$ cat src/rtl/spi_pkg.sv
// Shared types and defaults for the SPI master slice.
package spi_pkg;

  localparam int DEF_DATA_W  = 8;
  localparam int DEF_CLK_DIV = 4;

  // Only mode 0 is implemented; kept for future mode support.
  localparam logic SPI_CPOL = 1'b0;
  localparam logic SPI_CPHA = 1'b0;

  typedef enum logic [2:0] {
    IDLE,
    SETUP,
    XFER,
    HOLD,
    GAP
  } spi_state_e;

endpackage

$ cat src/rtl/spi_clk_gen.sv
// SCLK divider: counts while enabled, emits edge strobes and registered sclk.
module spi_clk_gen
  import spi_pkg::*;
#(
  parameter int CLK_DIV = DEF_CLK_DIV
) (
  input  logic clk,
  input  logic rst,
  input  logic en,
  input  logic sclk_en,
  output logic tick,
  output logic rise_stb,
  output logic fall_stb,
  output logic sclk
);

  localparam int CW = $clog2(CLK_DIV);

  logic [CW-1:0] div_cnt_q, div_cnt_d;
  logic          sclk_q, sclk_d;

  always_comb begin
    tick      = en && (div_cnt_q == CW'(CLK_DIV - 1));
    rise_stb  = tick && sclk_en && !sclk_q;
    fall_stb  = tick && sclk_en && sclk_q;
    sclk_d    = sclk_q ^ (rise_stb | fall_stb);
    div_cnt_d = div_cnt_q + CW'(1);
    if (!en || tick) div_cnt_d = '0;
  end

  always_ff @(posedge clk) begin
    if (rst) begin
      div_cnt_q <= '0;
      sclk_q    <= SPI_CPOL;
    end else begin
      div_cnt_q <= div_cnt_d;
      sclk_q    <= sclk_d;
    end
  end

  assign sclk = sclk_q;

endmodule

$ cat src/rtl/spi_master.sv
// Mode-0 SPI master: FSM plus shift registers, SCLK from spi_clk_gen.
module spi_master
  import spi_pkg::*;
#(
  parameter int DATA_W  = DEF_DATA_W,
  parameter int CLK_DIV = DEF_CLK_DIV
) (
  input  logic              clk,
  input  logic              rst,
  input  logic              start,
  input  logic [DATA_W-1:0] tx_data,
  output logic              busy,
  output logic              done,
  output logic [DATA_W-1:0] rx_data,
  output logic              sclk,
  output logic              ss,
  output logic              mosi,
  input  logic              miso
);

  localparam int BW = $clog2(DATA_W + 1);

  spi_state_e        state_q, state_d;
  logic [DATA_W-1:0] tx_sr_q, tx_sr_d;
  logic [DATA_W-1:0] rx_sr_q, rx_sr_d;
  logic [DATA_W-1:0] rx_data_q, rx_data_d;
  logic [BW-1:0]     bit_cnt_q, bit_cnt_d;
  logic              busy_q, busy_d;
  logic              done_q, done_d;
  logic              ss_q, ss_d;
  logic              mosi_q, mosi_d;
  logic              cg_en, sclk_en;
  logic              tick, rise_stb, fall_stb;

  // The final low half-period runs in XFER with toggling disabled.
  assign cg_en   = (state_q != IDLE);
  assign sclk_en = (state_q == SETUP) ||
                   ((state_q == XFER) && (bit_cnt_q != BW'(DATA_W)));

  spi_clk_gen #(
    .CLK_DIV (CLK_DIV)
  ) u_clk_gen (
    .clk      (clk),
    .rst      (rst),
    .en       (cg_en),
    .sclk_en  (sclk_en),
    .tick     (tick),
    .rise_stb (rise_stb),
    .fall_stb (fall_stb),
    .sclk     (sclk)
  );

  always_comb begin
    state_d   = state_q;
    tx_sr_d   = tx_sr_q;
    rx_sr_d   = rx_sr_q;
    rx_data_d = rx_data_q;
    bit_cnt_d = bit_cnt_q;
    busy_d    = busy_q;
    done_d    = 1'b0;
    ss_d      = ss_q;
    mosi_d    = mosi_q;
    unique case (state_q)
      IDLE: begin
        if (start) begin
          state_d   = SETUP;
          tx_sr_d   = tx_data;
          mosi_d    = tx_data[DATA_W-1];
          bit_cnt_d = '0;
          ss_d      = 1'b0;
          busy_d    = 1'b1;
        end
      end
      SETUP: begin
        if (tick) state_d = XFER;
      end
      XFER: begin
        if (fall_stb) begin
          rx_sr_d   = {rx_sr_q[DATA_W-2:0], miso};
          bit_cnt_d = bit_cnt_q + BW'(1);
          if (bit_cnt_q != BW'(DATA_W - 1)) begin
            tx_sr_d = {tx_sr_q[DATA_W-2:0], 1'b0};
            mosi_d  = tx_sr_q[DATA_W-2];
          end
        end else if (tick && (bit_cnt_q == BW'(DATA_W))) begin
          state_d = HOLD;
        end
      end
      HOLD: begin
        if (tick) begin
          state_d   = GAP;
          ss_d      = 1'b1;
          rx_data_d = rx_sr_q;
          done_d    = 1'b1;
          mosi_d    = 1'b0;
        end
      end
      GAP: begin
        if (tick) begin
          state_d = IDLE;
          busy_d  = 1'b0;
        end
      end
      default: state_d = IDLE;
    endcase
  end

  always_ff @(posedge clk) begin
    if (rst) begin
      state_q   <= IDLE;
      tx_sr_q   <= '0;
      rx_sr_q   <= '0;
      rx_data_q <= '0;
      bit_cnt_q <= '0;
      busy_q    <= 1'b0;
      done_q    <= 1'b0;
      ss_q      <= 1'b1;
      mosi_q    <= 1'b0;
    end else begin
      state_q   <= state_d;
      tx_sr_q   <= tx_sr_d;
      rx_sr_q   <= rx_sr_d;
      rx_data_q <= rx_data_d;
      bit_cnt_q <= bit_cnt_d;
      busy_q    <= busy_d;
      done_q    <= done_d;
      ss_q      <= ss_d;
      mosi_q    <= mosi_d;
    end
  end

  assign busy    = busy_q;
  assign done    = done_q;
  assign rx_data = rx_data_q;
  assign ss      = ss_q;
  assign mosi    = mosi_q;

endmodule

$ cat config.mk
export PLATFORM = ihp-sg13g2
export DESIGN_NAME = spi_master
export DESIGN_NICKNAME = d
export VERILOG_FILES = /design/src/rtl/spi_pkg.sv /design/src/rtl/spi_clk_gen.sv /design/src/rtl/spi_master.sv
export SDC_FILE = /design/constraint.sdc
export NUM_CORES = 1
export LEC_CHECK = 0
export BUFFER_PORTS_ARGS = -buffer_cell sg13g2_buf_2
export CAP_MARGIN = 10
export CORE_AREA = 18 18 128 131
export CTS_BUF_LIST = sg13g2_buf_4
export CTS_CLUSTER_DIAMETER = 40
export DETAILED_ROUTE_END_ITERATION = 10
export DIE_AREA = 0 0 146 149
export PLACE_DENSITY = 0.5
export RECOVER_POWER = 100
export SYNTH_ARGS = -nofsm -noshare
export SYNTH_HDL_FRONTEND = slang
export SYNTH_SLANG_ARGS = --single-unit
$ cat constraint.sdc
create_clock -name clk -period 1.9 [get_ports clk]
set_input_delay 0.285 -clock clk [delete_from_list [all_inputs] [get_ports clk]]
set_output_delay 0.285 -clock clk [all_outputs]
set_load 0.01 [all_outputs]
[Word-level counts from Yosys, hierarchy flattened]
Index checks and enable logic that the tools add are counted.
Cells by class
  add/sub/neg operators: 2
  equal/unequal tests: 16
  muxes and demuxes: 25
  bitwise logic cells: 3
  reduce and logical (&&, ||, !) cells: 26
Operators by type and width (number)
  $mux 7: 3
  $mux 3: 6
  $pmux 3 s5: 1
  $pmux 7 s2: 1
  $ne 2x2->1 const B: 6
  $reduce_and 3->1: 3
  $mux 1: 8
  $mux 4: 2
  $pmux 4 s2: 1
  $eq 3x2->1 const B: 2
  $logic_and 1x1->1: 6
  $reduce_and 6->1: 1
  $reduce_bool 2->1: 3
  $reduce_bool 3->1: 2
  $reduce_and 5->1: 1
  $add 4x1->4 const B: 1
  $eq 4x4->1 const B: 1
  $ne 2x1->1 const B: 2
  $ne 4x3->1 const B: 1
  $ne 4x4->1 const B: 1
  $pmux 1 s2: 2
  $reduce_and 2->1: 2
  $reduce_and 4->1: 1
  $reduce_or 2->1: 2
  11 further kinds: 13
Storage, ports and cells
  flip-flop bits (word level): 37
  bits of input ports: 12
  output and inout bits: 13
  word-level logic and storage cells: 83

[Longest topological paths before layout]
Gate-level depths: netlist of run 1.
  word-level depth: 7
  gate-level depth with buffers: 6
  depth with buffers taken out: 4

[Modules after synthesis]
From an unflattened synthesis of run 1, not the netlist that was laid out.
Unflattened totals
  cells, all modules: 214
  area total of the unflattened synthesis: 3483.6 µm²
By module, submodules not included
  spi_master: times used 1, cells an instance 199, area an instance 3211.5 µm², seq. area each 1665.6 µm²
  spi_clk_gen: times used 1, cells an instance 15, area an instance 272.2 µm², seq. area each 147.0 µm²

[Worst setup path after synthesis of run 1]
Ideal clock, no wire load.
  path kind: register to register
  start: reg u_clk_gen.div_cnt_q[0]
  end: reg mosi_q (netlist: mosi)
  setup time: 0.122 ns
  arrival: 0.843 ns
  data required time: 1.778 ns
  slack: 0.935 ns
  stages on the path, launching flop included: 5
  buffers on the path: 0
  clock period less this slack: 0.965 ns
  cell sequence: dfrbpq_1 nand3_1 mux2_1 a221oi_1 mux2_1
Between the ends
  cells in the longest elaborated chain, start to end: 6
  elaborated cells on any way between the ends: 7
  those cells by class: eq/ne: 3; reduce/logical: 4
Ends and longest elaborated chain
  from (decl): RTL line spi_clk_gen.sv:19  | logic [CW-1:0] div_cnt_q, div_cnt_d;
  from (signal assigned): RTL line spi_clk_gen.sv:36  | div_cnt_q <= div_cnt_d;
  $eq 2x2->1 (*): RTL line spi_clk_gen.sv:23  | tick = en && (div_cnt_q == CW'(CLK_DIV - 1));
  $logic_and 1x1->1 (*): RTL line spi_clk_gen.sv:23
  $logic_and 1x1->1 (2 in series): RTL line spi_clk_gen.sv:25  | fall_stb = tick && sclk_en && sclk_q;
  $ne 2x2->1 (no source line)
  $reduce_and 5->1 (no source line) (*)
  to (signal assigned): RTL line spi_master.sv:128  | mosi_q <= mosi_d;
  to (decl): RTL line spi_master.sv:31  | logic mosi_q, mosi_d;
Mark *: on every way between the ends. The rest lies on a longest branch, timed or not.
A chain may end at the register's enable or synchronous reset.

[Worst setup path after layout of run 1]
  start: reg state_q[1]
  end: reg rx_data_q[0] (netlist: rx_data[0])
Between the ends
  cells in the longest elaborated chain, start to end: 3
  elaborated cells on any way between the ends: 4
  those cells by class: eq/ne: 1; reduce/logical: 3
Ends and longest elaborated chain
  from (decl): RTL line spi_master.sv:23  | spi_state_e state_q, state_d;
  from (signal assigned): RTL line spi_master.sv:120  | state_q <= state_d;
  $reduce_bool 3->1: RTL line spi_master.sv:36  | assign cg_en = (state_q != IDLE);
  $logic_and 1x1->1: RTL line spi_clk_gen.sv:23
  $reduce_and 2->1 (no source line) (*)
  to (signal assigned): RTL line spi_master.sv:123  | rx_data_q <= rx_data_d;
  to (decl): RTL line spi_master.sv:26  | logic [DATA_W-1:0] rx_data_q, rx_data_d;
Marks and branches as above.

==> metrics.md, run 1 <==
| Metric | Value |
|---|---|
| Layout Nets | `302` |
| Clock H-tree levels | `3` |
| Maximum root-to-sink buffer count | `2` |
| CP Class | `reg -> reg` |
| CP required | `2.00 ns` |
| VDD IR max | `2.08 mV` |
| Max incr delay on CP | `0.44 ns` |
| Status | `finished clean` |
| Pwr/cell area | `371 nW/µm²` |
| Initial antenna violation count | `0` |
| Hold Vio Cnt, Final | `0` |
| Core box area | `12,000 µm²` |
| Worst skew pair latency | `0.23 ns` |
| I/O Buffers | `24` |
| Worst path top cell family by delay | `simple AND/OR/NAND/NOR gates` |
| Pins over their fanout limit | `0` |
| Slew headroom | `0.804` |
| Worst Setup End Kind | `flip-flop` |
| CP startpoint | `state_q[1]$_SDFFE_PP0P_` |
| Final ANT Viol Nets | `0` |
| Pre-antenna DRT Iters | `4` |
| Yosys synthesis warning count | `1` |
| Most used DFF post-synth | `dfrbpq_1` |
| CTS tree | `built` |
| Yosys top cell area share | `0.517` |
| Hold depth | `3` |
| RSZ-0062 raised after global routing | `false` |
| Crit-path slowest cell | `nor3_1` |
| Placer Congestion | `0.456` |
| Final Skew | `0.00571 ns` |
| Tap cells | `0` |
| Synth Instances | `around 220` |
| Reg-to-reg endpoint | `rx_data[0]$_SDFFE_PP0P_` |
| CTS Buf Count | `9` |
| Chip height | `149 µm` |
| Postcts setup bufs | `0` |
| CP arrival | `1.46 ns` |
| Crit share post-route | `0.716` |
| Number of diodes | `0` |
| Via count | `roughly 1,600` |
| Num rows | `29` |
| Most frequent cells in the layout | `37 x nand2_1, 37 x dfrbpq_1, 37 x tiehi` |
| WP depth | `5` |
| Drt wl/cell | `20.9 µm` |
| Area contributors post-synth | `dfrbpq_1 52%, a21oi_1 8.3%, nand2_1 7.7%` |
| Post-synthesis cell type count | `29` |
| Post-DR vias/cell | `5.63` |
| Worst Tran Pin Value | `0.491 ns` |
| Die Wd | `146 µm` |
| Initial Util | `0.292` |
| I/O Pins | `25` |
| Synthesis-to-layout area growth | `16.4%` |
| Die area | `between 20,000 and 25,000 µm²` |
| Worst hold path type | `in -> reg` |
| Final wirelength | `approximately 6.1 mm` |
| Largest net degree at the start of global routing | `9` |
| Clock sinks | `37` |
| Reg2Reg Depth | `5` |
| Vias in the first global route | `1,736` |
| Tmin final | `approximately 1.4 ns` |
| Max Cap Viol | `0` |
| Final setup margin | `0.540 ns` |
| Mapped Area | `~3500 µm²` |
| Setup slack at placement | `0.618 ns` |
| Clock slew at reported path FFs | `0.04 ns` |
| DRC violations left | `0` |
| Setup TNS Final | `0 ns` |
| Share of post-route cells with drive strength above 1 | `0.0722` |
| R2R Path Start | `state_q[1]$_SDFFE_PP0P_` |
| Final slew viol count | `0` |
| Post-DP HPWL | `4.62 mm` |
| Sequential area share after synthesis | `0.517` |
| Leak pwr | `504 nW` |
| Total gr overflow | `0` |
| Mean post-synth cell area | `about 16 µm²` |
| Post-cts resize count | `0` |
| All-Layer GR Usage | `0.0427` |
| 1st-iter DRT viols | `89` |
| Fmax | `736 MHz` |
| Crit path to | `rx_data[0]$_SDFFE_PP0P_` |
| Cell chosen for the clock root | `buf_4` |
| Cts hold-fix bufs | `0` |
| CP Cell Sequence | `buf_1 -> nand3_1 -> nor3_1 -> nand2_1 -> a21oi_1` |
| Worst path bufs/invs | `1` |
| CP startpoint kind | `flip-flop` |
| Crit-path max FO | `8` |
| Reg2reg setup slack | `0.54 ns` |
| # setup viols final | `0` |
| Leading area contributor after synthesis | `dfrbpq_1` |
| First-pass GRT wire length | `10.3 mm` |
| Synthesized flop and latch total | `37` |
==> synthesized netlist by cell type, drive strengths merged, types with 5 or more instances <==
cell	n
mux2	10
dfrbpq	37
a21oi	32
nor2b	13
inv	7
nand3	14
nor3	7
nand2	37
buf	14
nand2b	5
nor2	5
o21ai	16
==> logic make-up (layout without fill, tap and decap cells) <==
logic type,count (synthesis),in the layout,share of synthesized area
other,1,37,0.00207
buffers and inverters,21,59,0.0491
flip-flops,37,37,0.517
XOR/XNOR,2,2,0.00827
AO/OA/AOI/OAI,54,54,0.147
multiplexers,10,10,0.0517
AND/OR/NAND/NOR,92,92,0.225
==> routing by layer <==
layer | track usage | vias to the layer above | wire length [µm]
Metal5 | 0 | - | 0
Metal4 | 0 | 0 | 113
Metal3 | 0.0709 | 15 | 2890
Metal2 | 0.104 | 739 | 3080
Metal1 | - | 883 | -
==> how the worst min path moves through the flow <==
stage	start	end	slack, ns
after floorplan	rx_sr_q[7]$_SDFFE_PP0P_	rx_data[7]$_SDFFE_PP0P_	0.27
after global placement	rx_data[2]$_SDFFE_PP0P_	rx_data[2]$_SDFFE_PP0P_	0.29
after detailed placement	rx_data[0]$_SDFFE_PP0P_	rx_data[0]$_SDFFE_PP0P_	0.29
after CTS	miso	rx_sr_q[0]$_SDFFE_PP0P_	0.23
after global routing	miso	rx_sr_q[0]$_SDFFE_PP0P_	0.22
final	miso	rx_sr_q[0]$_SDFFE_PP0P_	0.24
==> flip-flops by register name, indices dropped and copies added (netlist names), 2 cells and up <==
name	cells
rx_data	8
u_clk_gen.div_cnt_q	2
bit_cnt_q	4
rx_sr_q	8
state_q	3
tx_sr_q	7
==> worst min-delay path, delay by kind of cell <==
kind	cells	cell delay, ns
AND/OR/NAND/NOR	1	0.03
AO/OA/AOI/OAI	1	0.05
buffers and inverters	1	0.06
==> power by group <==
group / internal (W) / switching, W
Combinational: 0.0000331 / 0.0000447
Sequential: 0.00107 / 0.00000709
Clock: 0.000178 / 0.000181
Total: 0.00128 / 0.000233
==> through the flow <==
stage | instances | area, µm² | hold WS, ns | util | total power (W)
2_1_floorplan | 253 | 3770 | 0.274 | - | 0.00114
3_3_place_gp | 279 | 3970 | 0.290 | 0.331 | 0.00117
3_5_place_dp | 279 | 3970 | 0.293 | 0.331 | 0.00117
4_1_cts | 291 | 4120 | 0.230 | 0.343 | 0.00154
5_1_grt | 291 | 4090 | 0.217 | 0.341 | 0.00159
6_report | 291 | 4090 | 0.241 | 0.341 | 0.00151
==> cell type report <==
| type | instances | area (µm²) |
|---|---|---|
| Fill cell | 803 | 7910 |
| Clock buffer | 9 | 131 |
| Clock inverter | 3 | 16.3 |
| Sequential cell | 37 | 1810 |
| Timing Repair Buffer | 40 | 310 |
| Inverter | 7 | 38.1 |
| Multi-Input combinational cell | 158 | 1510 |
| Tie cell | 37 | 269 |
Note: power is estimated with default switching activity, not from simulation.
==> run 2: changes to the inputs <==
==> constraint.sdc (replaced) <==
create_clock -name clk -period 1.35 [get_ports clk]
set_input_delay 0.2025 -clock clk [delete_from_list [all_inputs] [get_ports clk]]
set_output_delay 0.2025 -clock clk [all_outputs]
set_load 0.01 [all_outputs]
==> run 2 against run 1 <==
Register-to-register slack worse by 0.40 ns. Worst hold slack worse by 0.083 ns. Non-clock buffer count up 4.
==> metrics.md, run 2 (synthesis results as in run 1) <==
| Metric | Value |
|---|---|
| Die Wd | `146 µm` |
| Clock power frac | `0.234` |
| Worst hold path type | `in -> reg` |
| I/O Pins | `25` |
| P_int | `about 0.0018 W` |
| Tmin final | `1.21 ns` |
| Final setup margin | `0.142 ns` |
| All-Layer GR Usage | `0.0425` |
| Multi-input logic area | `1520 µm²` |
| CP required | `between 1 and 1.5 ns` |
| DRC violations left | `0` |
| Share of post-route cells with drive strength above 1 | `0.0847` |
| Most frequent cells in the layout | `37 x nand2_1, 37 x dfrbpq_1, 37 x tiehi` |
| Synthesis-to-layout area growth | `17.6%` |
| RSZ-0062 raised after global routing | `false` |
| Status | `finished clean` |
| Setup TNS Final | `0 ns` |
| Top cell by count, worst path | `mux2_1` |
| Filler cells | `approximately 830` |
| CP Cell Sequence | `buf_2 -> nand3_1 -> mux2_1 -> a221oi_1 -> mux2_1` |
| Post-DP HPWL | `4.69 mm` |
| Number of diodes | `0` |
| Clock sinks | `37` |
| Fmax | `roughly 830 MHz` |
| CP Class | `reg -> reg` |
| Switch Pwr | `around 0.00032 W` |
| Seq pwr share | `0.713` |
| Worst Setup End Kind | `flip-flop` |
| Placer Congestion | `approximately 0.46` |
| Post-DR vias/cell | `about 5.5` |
| Final Skew | `0.00350 ns` |
| CTS Buf Count | `9` |
| # setup viols final | `0` |
| Final ANT Viol Nets | `0` |
| Final wirelength | `roughly 6.2 mm` |
| Pwr/cell area | `515 nW/µm²` |
| Largest net degree at the start of global routing | `9` |
| Slew headroom | `0.887` |
| Drt wl/cell | `between 20 and 25 µm` |
| CP startpoint kind | `flip-flop` |
| Max Cap Viol | `0` |
| Num rows | `29` |
| Cts hold-fix bufs | `0` |
| Leak pwr | `497 nW` |
| Final slew viol count | `0` |
| Comb pwr share | `0.052` |
| Initial antenna violation count | `0` |
| Pins over their fanout limit | `0` |
| I/O Buffers | `24` |
| Crit share post-route | `0.895` |
| Hold Vio Cnt, Final | `0` |
| Total gr overflow | `0` |
| Worst Tran Pin Value | `around 0.28 ns` |
| CP arrival | `1.32 ns` |
| Fraction of power spent switching nets | `0.151` |
| Register area | `1810 µm²` |
| CTS tree | `built` |
| First-pass GRT wire length | `10.1 mm` |
| Maximum root-to-sink buffer count | `2` |
| Layout Nets | `306` |
| Chip height | `149 µm` |
| Core box area | `12,000 µm²` |
| Pre-antenna DRT Iters | `4` |
| 1st-iter DRT viols | `between 60 and 70` |
| Via count | `1,621` |
| Max incr delay on CP | `0.24 ns` |
| Crit-path slowest cell | `dfrbpq_1` |
| Clock slew at reported path FFs | `about 0.04 ns` |
| Cell chosen for the clock root | `buf_4` |
| Setup slack at placement | `about 0.15 ns` |
| Crit-path max FO | `7` |
| Initial Util | `0.292` |
| Post-cts resize count | `0` |
| Fin area | `4130 µm²` |
| Placement Cell Area | `4000 µm²` |
| Vias in the first global route | `1,732` |
| Final Non-Filler Cells | `295` |
| Tap cells | `0` |
| Clock H-tree levels | `3` |
| # placed instances | `283` |
| Final Util | `0.344` |
| Postcts setup bufs | `0` |
| Worst skew pair latency | `between 0.2 and 0.25 ns` |
| Die area | `around 22,000 µm²` |
| VDD IR max | `about 4.5 mV` |
## run 2: layout make-up
cell class	instances	area share
flip-flops and latches	37	0.439
multi-input cells	158	0.367
repair buffers	44	0.0835
tie cells	37	0.0651
clock buffers	9	0.0316
inverters	7	0.00923
clock inverters	3	0.00396
## run 2: worst paths after layout
kind / from / endpoint / slack [ns] / depth (start not counted)
max: state_q[1]$_SDFFE_PP0P_ / mosi$_SDFFE_PP0P_ / 0.14 / 5
min: miso / rx_sr_q[0]$_SDFFE_PP0P_ / 0.16 / 3
max reg2reg: state_q[1]$_SDFFE_PP0P_ / mosi$_SDFFE_PP0P_ / 0.14 / 5
min reg2reg: busy$_SDFFE_PP0P_ / busy$_SDFFE_PP0P_ / 0.30 / 2
## run 2: power by group through the flow
stage	registers, W	logic [W]	clock network, W
6_report	0.00152	0.000111	0.000498
5_1_grt	0.00152	0.000125	0.000574
4_1_cts	0.00152	0.000112	0.000523
3_5_place_dp	0.00153	0.000111	0
3_3_place_gp	0.00153	0.000112	0
2_1_floorplan	0.00153	0.0000767	0
## run 2: per-stage QoR
stage	hold slack [ns]	power, W
detailed placement	0.291	0.00165
global placement	0.290	0.00165
floorplan	0.274	0.00161
CTS	0.142	0.00215
finish	0.158	0.00213
global route	0.152	0.00222
## run 2: critical path: cells and delay by family, from the launching register on
family	cells	cell delay, ns
multiplexers	2	0.36
flip-flops	1	0.24
AO/OA/AOI/OAI	1	0.19
AND/OR/NAND/NOR	1	0.16
buffers and inverters	1	0.14
## run 2: routing by layer
layer / track usage / wire, µm / up-vias
Metal5: 0 / 0 / -
Metal4: 0 / 61 / 0
Metal3: 0.0696 / 2890 / 12
Metal2: 0.105 / 3240 / 719
Metal1: - / - / 890
==> run 3: changes to the inputs <==
--- a/config.mk
+++ b/config.mk
@@ -7,12 +7,14 @@
 export LEC_CHECK = 0
 export BUFFER_PORTS_ARGS = -buffer_cell sg13g2_buf_2
 export CAP_MARGIN = 10
+export CELL_PAD_IN_SITES_DETAIL_PLACEMENT = 0
+export CELL_PAD_IN_SITES_GLOBAL_PLACEMENT = 1
 export CORE_AREA = 18 18 128 131
 export CTS_BUF_LIST = sg13g2_buf_4
 export CTS_CLUSTER_DIAMETER = 40
 export DETAILED_ROUTE_END_ITERATION = 10
 export DIE_AREA = 0 0 146 149
-export PLACE_DENSITY = 0.5
+export PLACE_DENSITY = 0.59
 export RECOVER_POWER = 100
 export SYNTH_ARGS = -nofsm -noshare
 export SYNTH_HDL_FRONTEND = slang
==> run 3 against run 2 <==
Clock-buffer cell count stayed put. Register-to-register slack better by 0.04 ns. Sequential share of layout area rose by 0.097 points. Utilization down 0.076 points. First-iteration DRC count up 25%. Via count stayed put.
==> metrics.md, run 3 (synthesis results as in run 1) <==
| Metric | Value |
|---|---|
| Number of diodes | `0` |
| Crit-path max FO | `8` |
| VDD IR max | `3.70 mV` |
| CTS Buf Count | `9` |
| CP arrival | `1.28 ns` |
| Crit-path slowest cell | `dfrbpq_1` |
| Maximum root-to-sink buffer count | `2` |
| CP Class | `reg -> reg` |
| Share of post-route cells with drive strength above 1 | `0.0887` |
| Worst Tran Pin Value | `0.317 ns` |
| Drt wl/cell | `21.9 µm` |
| Die Wd | `146 µm` |
| Via count | `1,621` |
| Clock slew at reported path FFs | `~0.05 ns` |
| Worst skew pair latency | `0.23 ns` |
| Total Power | `around 0.0021 W` |
| Total gr overflow | `0` |
| Tap cells | `0` |
| Core box area | `12,000 µm²` |
| Max incr delay on CP | `0.26 ns` |
| Final slew viol count | `0` |
| 1st-iter DRT viols | `81` |
| Chip height | `149 µm` |
| Final Skew | `0.0117 ns` |
| Tmin final | `about 1.2 ns` |
| # placed instances | `281` |
| Post-DP HPWL | `4.88 mm` |
| Wl on Metal2 | `3.40 mm` |
| Max Cap Viol | `0` |
| Cts hold-fix bufs | `0` |
| Postcts setup bufs | `0` |
| DRC violations left | `0` |
| I/O Pins | `25` |
| Pwr/cell area | `about 520 nW/µm²` |
| CP Cell Sequence | `nand4_1 -> a21oi_2 -> a22oi_1 -> buf_1 -> mux2_1` |
| Most frequent cells in the layout | `37 x nand2_1, 37 x dfrbpq_1, 37 x tiehi` |
| Initial Util | `0.292` |
| Vias in the first global route | `between 1,500 and 2,000` |
| Slew headroom | `0.874` |
| Leak pwr | `494 nW` |
| Final Util | `0.343` |
| Placement Cell Area | `3990 µm²` |
| Setup TNS Final | `0 ns` |
| All-Layer GR Usage | `0.0424` |
| CTS tree | `built` |
| First-pass GRT wire length | `just over 10 mm` |
| Num rows | `29` |
| Synthesis-to-layout area growth | `17.4%` |
| I/O Buffers | `24` |
| Final ANT Viol Nets | `0` |
| CP required | `1.46 ns` |
| Filler cells | `~840` |
| Hold Vio Cnt, Final | `0` |
| Final Non-Filler Cells | `293` |
| Initial antenna violation count | `0` |
| RSZ-0062 raised after global routing | `false` |
| Final wirelength | `6.40 mm` |
| CP startpoint kind | `flip-flop` |
| # setup viols final | `0` |
| Metal4 routed WL | `122 µm` |
| Placer Congestion | `0.474` |
| Status | `finished clean` |
| Fmax | `approximately 850 MHz` |
| Layout Nets | `304` |
| Pre-antenna DRT Iters | `4` |
| Die area | `about 22,000 µm²` |
| Fin area | `4120 µm²` |
| Clock H-tree levels | `3` |
| DR WL Metal3 | `2.88 mm` |
| Clock sinks | `37` |
| Post-DR vias/cell | `5.53` |
| Largest net degree at the start of global routing | `9` |
| Pins over their fanout limit | `0` |
| Worst Setup End Kind | `flip-flop` |
| Crit share post-route | `0.867` |
| Worst hold path type | `in -> reg` |
| Cell chosen for the clock root | `buf_4` |
## run 3: cell count changes in the layout (fill, tap and decap cells not counted), sizes merged
cell  previous run  this run
buf             53        51
## run 3: critical path: cells and delay by family (launching register included)
| family | cells | cell delay [ns] |
|---|---|---|
| AOI/OAI and AO/OA | 2 | 0.22 |
| buffers and inverters | 1 | 0.19 |
| and+or+nand+nor | 1 | 0.20 |
| DFF | 1 | 0.26 |
| muxes | 1 | 0.17 |
## run 3: worst paths after layout
kind | from | to | slack, ns | cells past startpoint
min reg2reg | rx_data[6]$_SDFFE_PP0P_ | rx_data[6]$_SDFFE_PP0P_ | 0.29 | 2
max | state_q[1]$_SDFFE_PP0P_ | tx_sr_q[5]$_SDFFE_PP0P_ | 0.18 | 5
max reg2reg | state_q[1]$_SDFFE_PP0P_ | tx_sr_q[5]$_SDFFE_PP0P_ | 0.18 | 5
min | rst | rx_data[6]$_SDFFE_PP0P_ | 0.16 | 2
## run 3: cell type report
class	count	area, µm²	share of cell area
sequential	37	1810	0.440
multi-input combinational	158	1520	0.370
timing repair buffer	42	330	0.0802
tie	37	269	0.0652
clock buffer	9	131	0.0317
inverter	7	38.1	0.00925
clock inverter	3	16.3	0.00396
## run 3: layer usage
metal	part of all wire	GRT usage
Metal2	0.53	0.105
Metal5	0.00031	0
Metal4	0.019	0
Metal3	0.45	0.0696
## run 3: per-stage QoR
step | hold WS (ns) | setup WS (ns)
2_1_floorplan | 0.274 | 0.385
3_3_place_gp | 0.290 | 0.167
3_5_place_dp | 0.291 | 0.157
4_1_cts | 0.157 | 0.134
5_1_grt | 0.155 | 0.0651
6_report | 0.157 | 0.180
## run 3: timing repair
action,in CTS,in global routing
endpoints found under the setup margin,0,4
gates resized for setup,0,1
hold endpoints to repair,0,0
## run 3: power breakdown
group | internal, W | total (W) | switching (W)
combinational | 0.0000474 | 0.000110 | 0.0000629
sequential | 0.00151 | 0.00152 | 0.0000100
clock | 0.000251 | 0.000521 | 0.000269
total | 0.00180 | 0.00215 | 0.000342
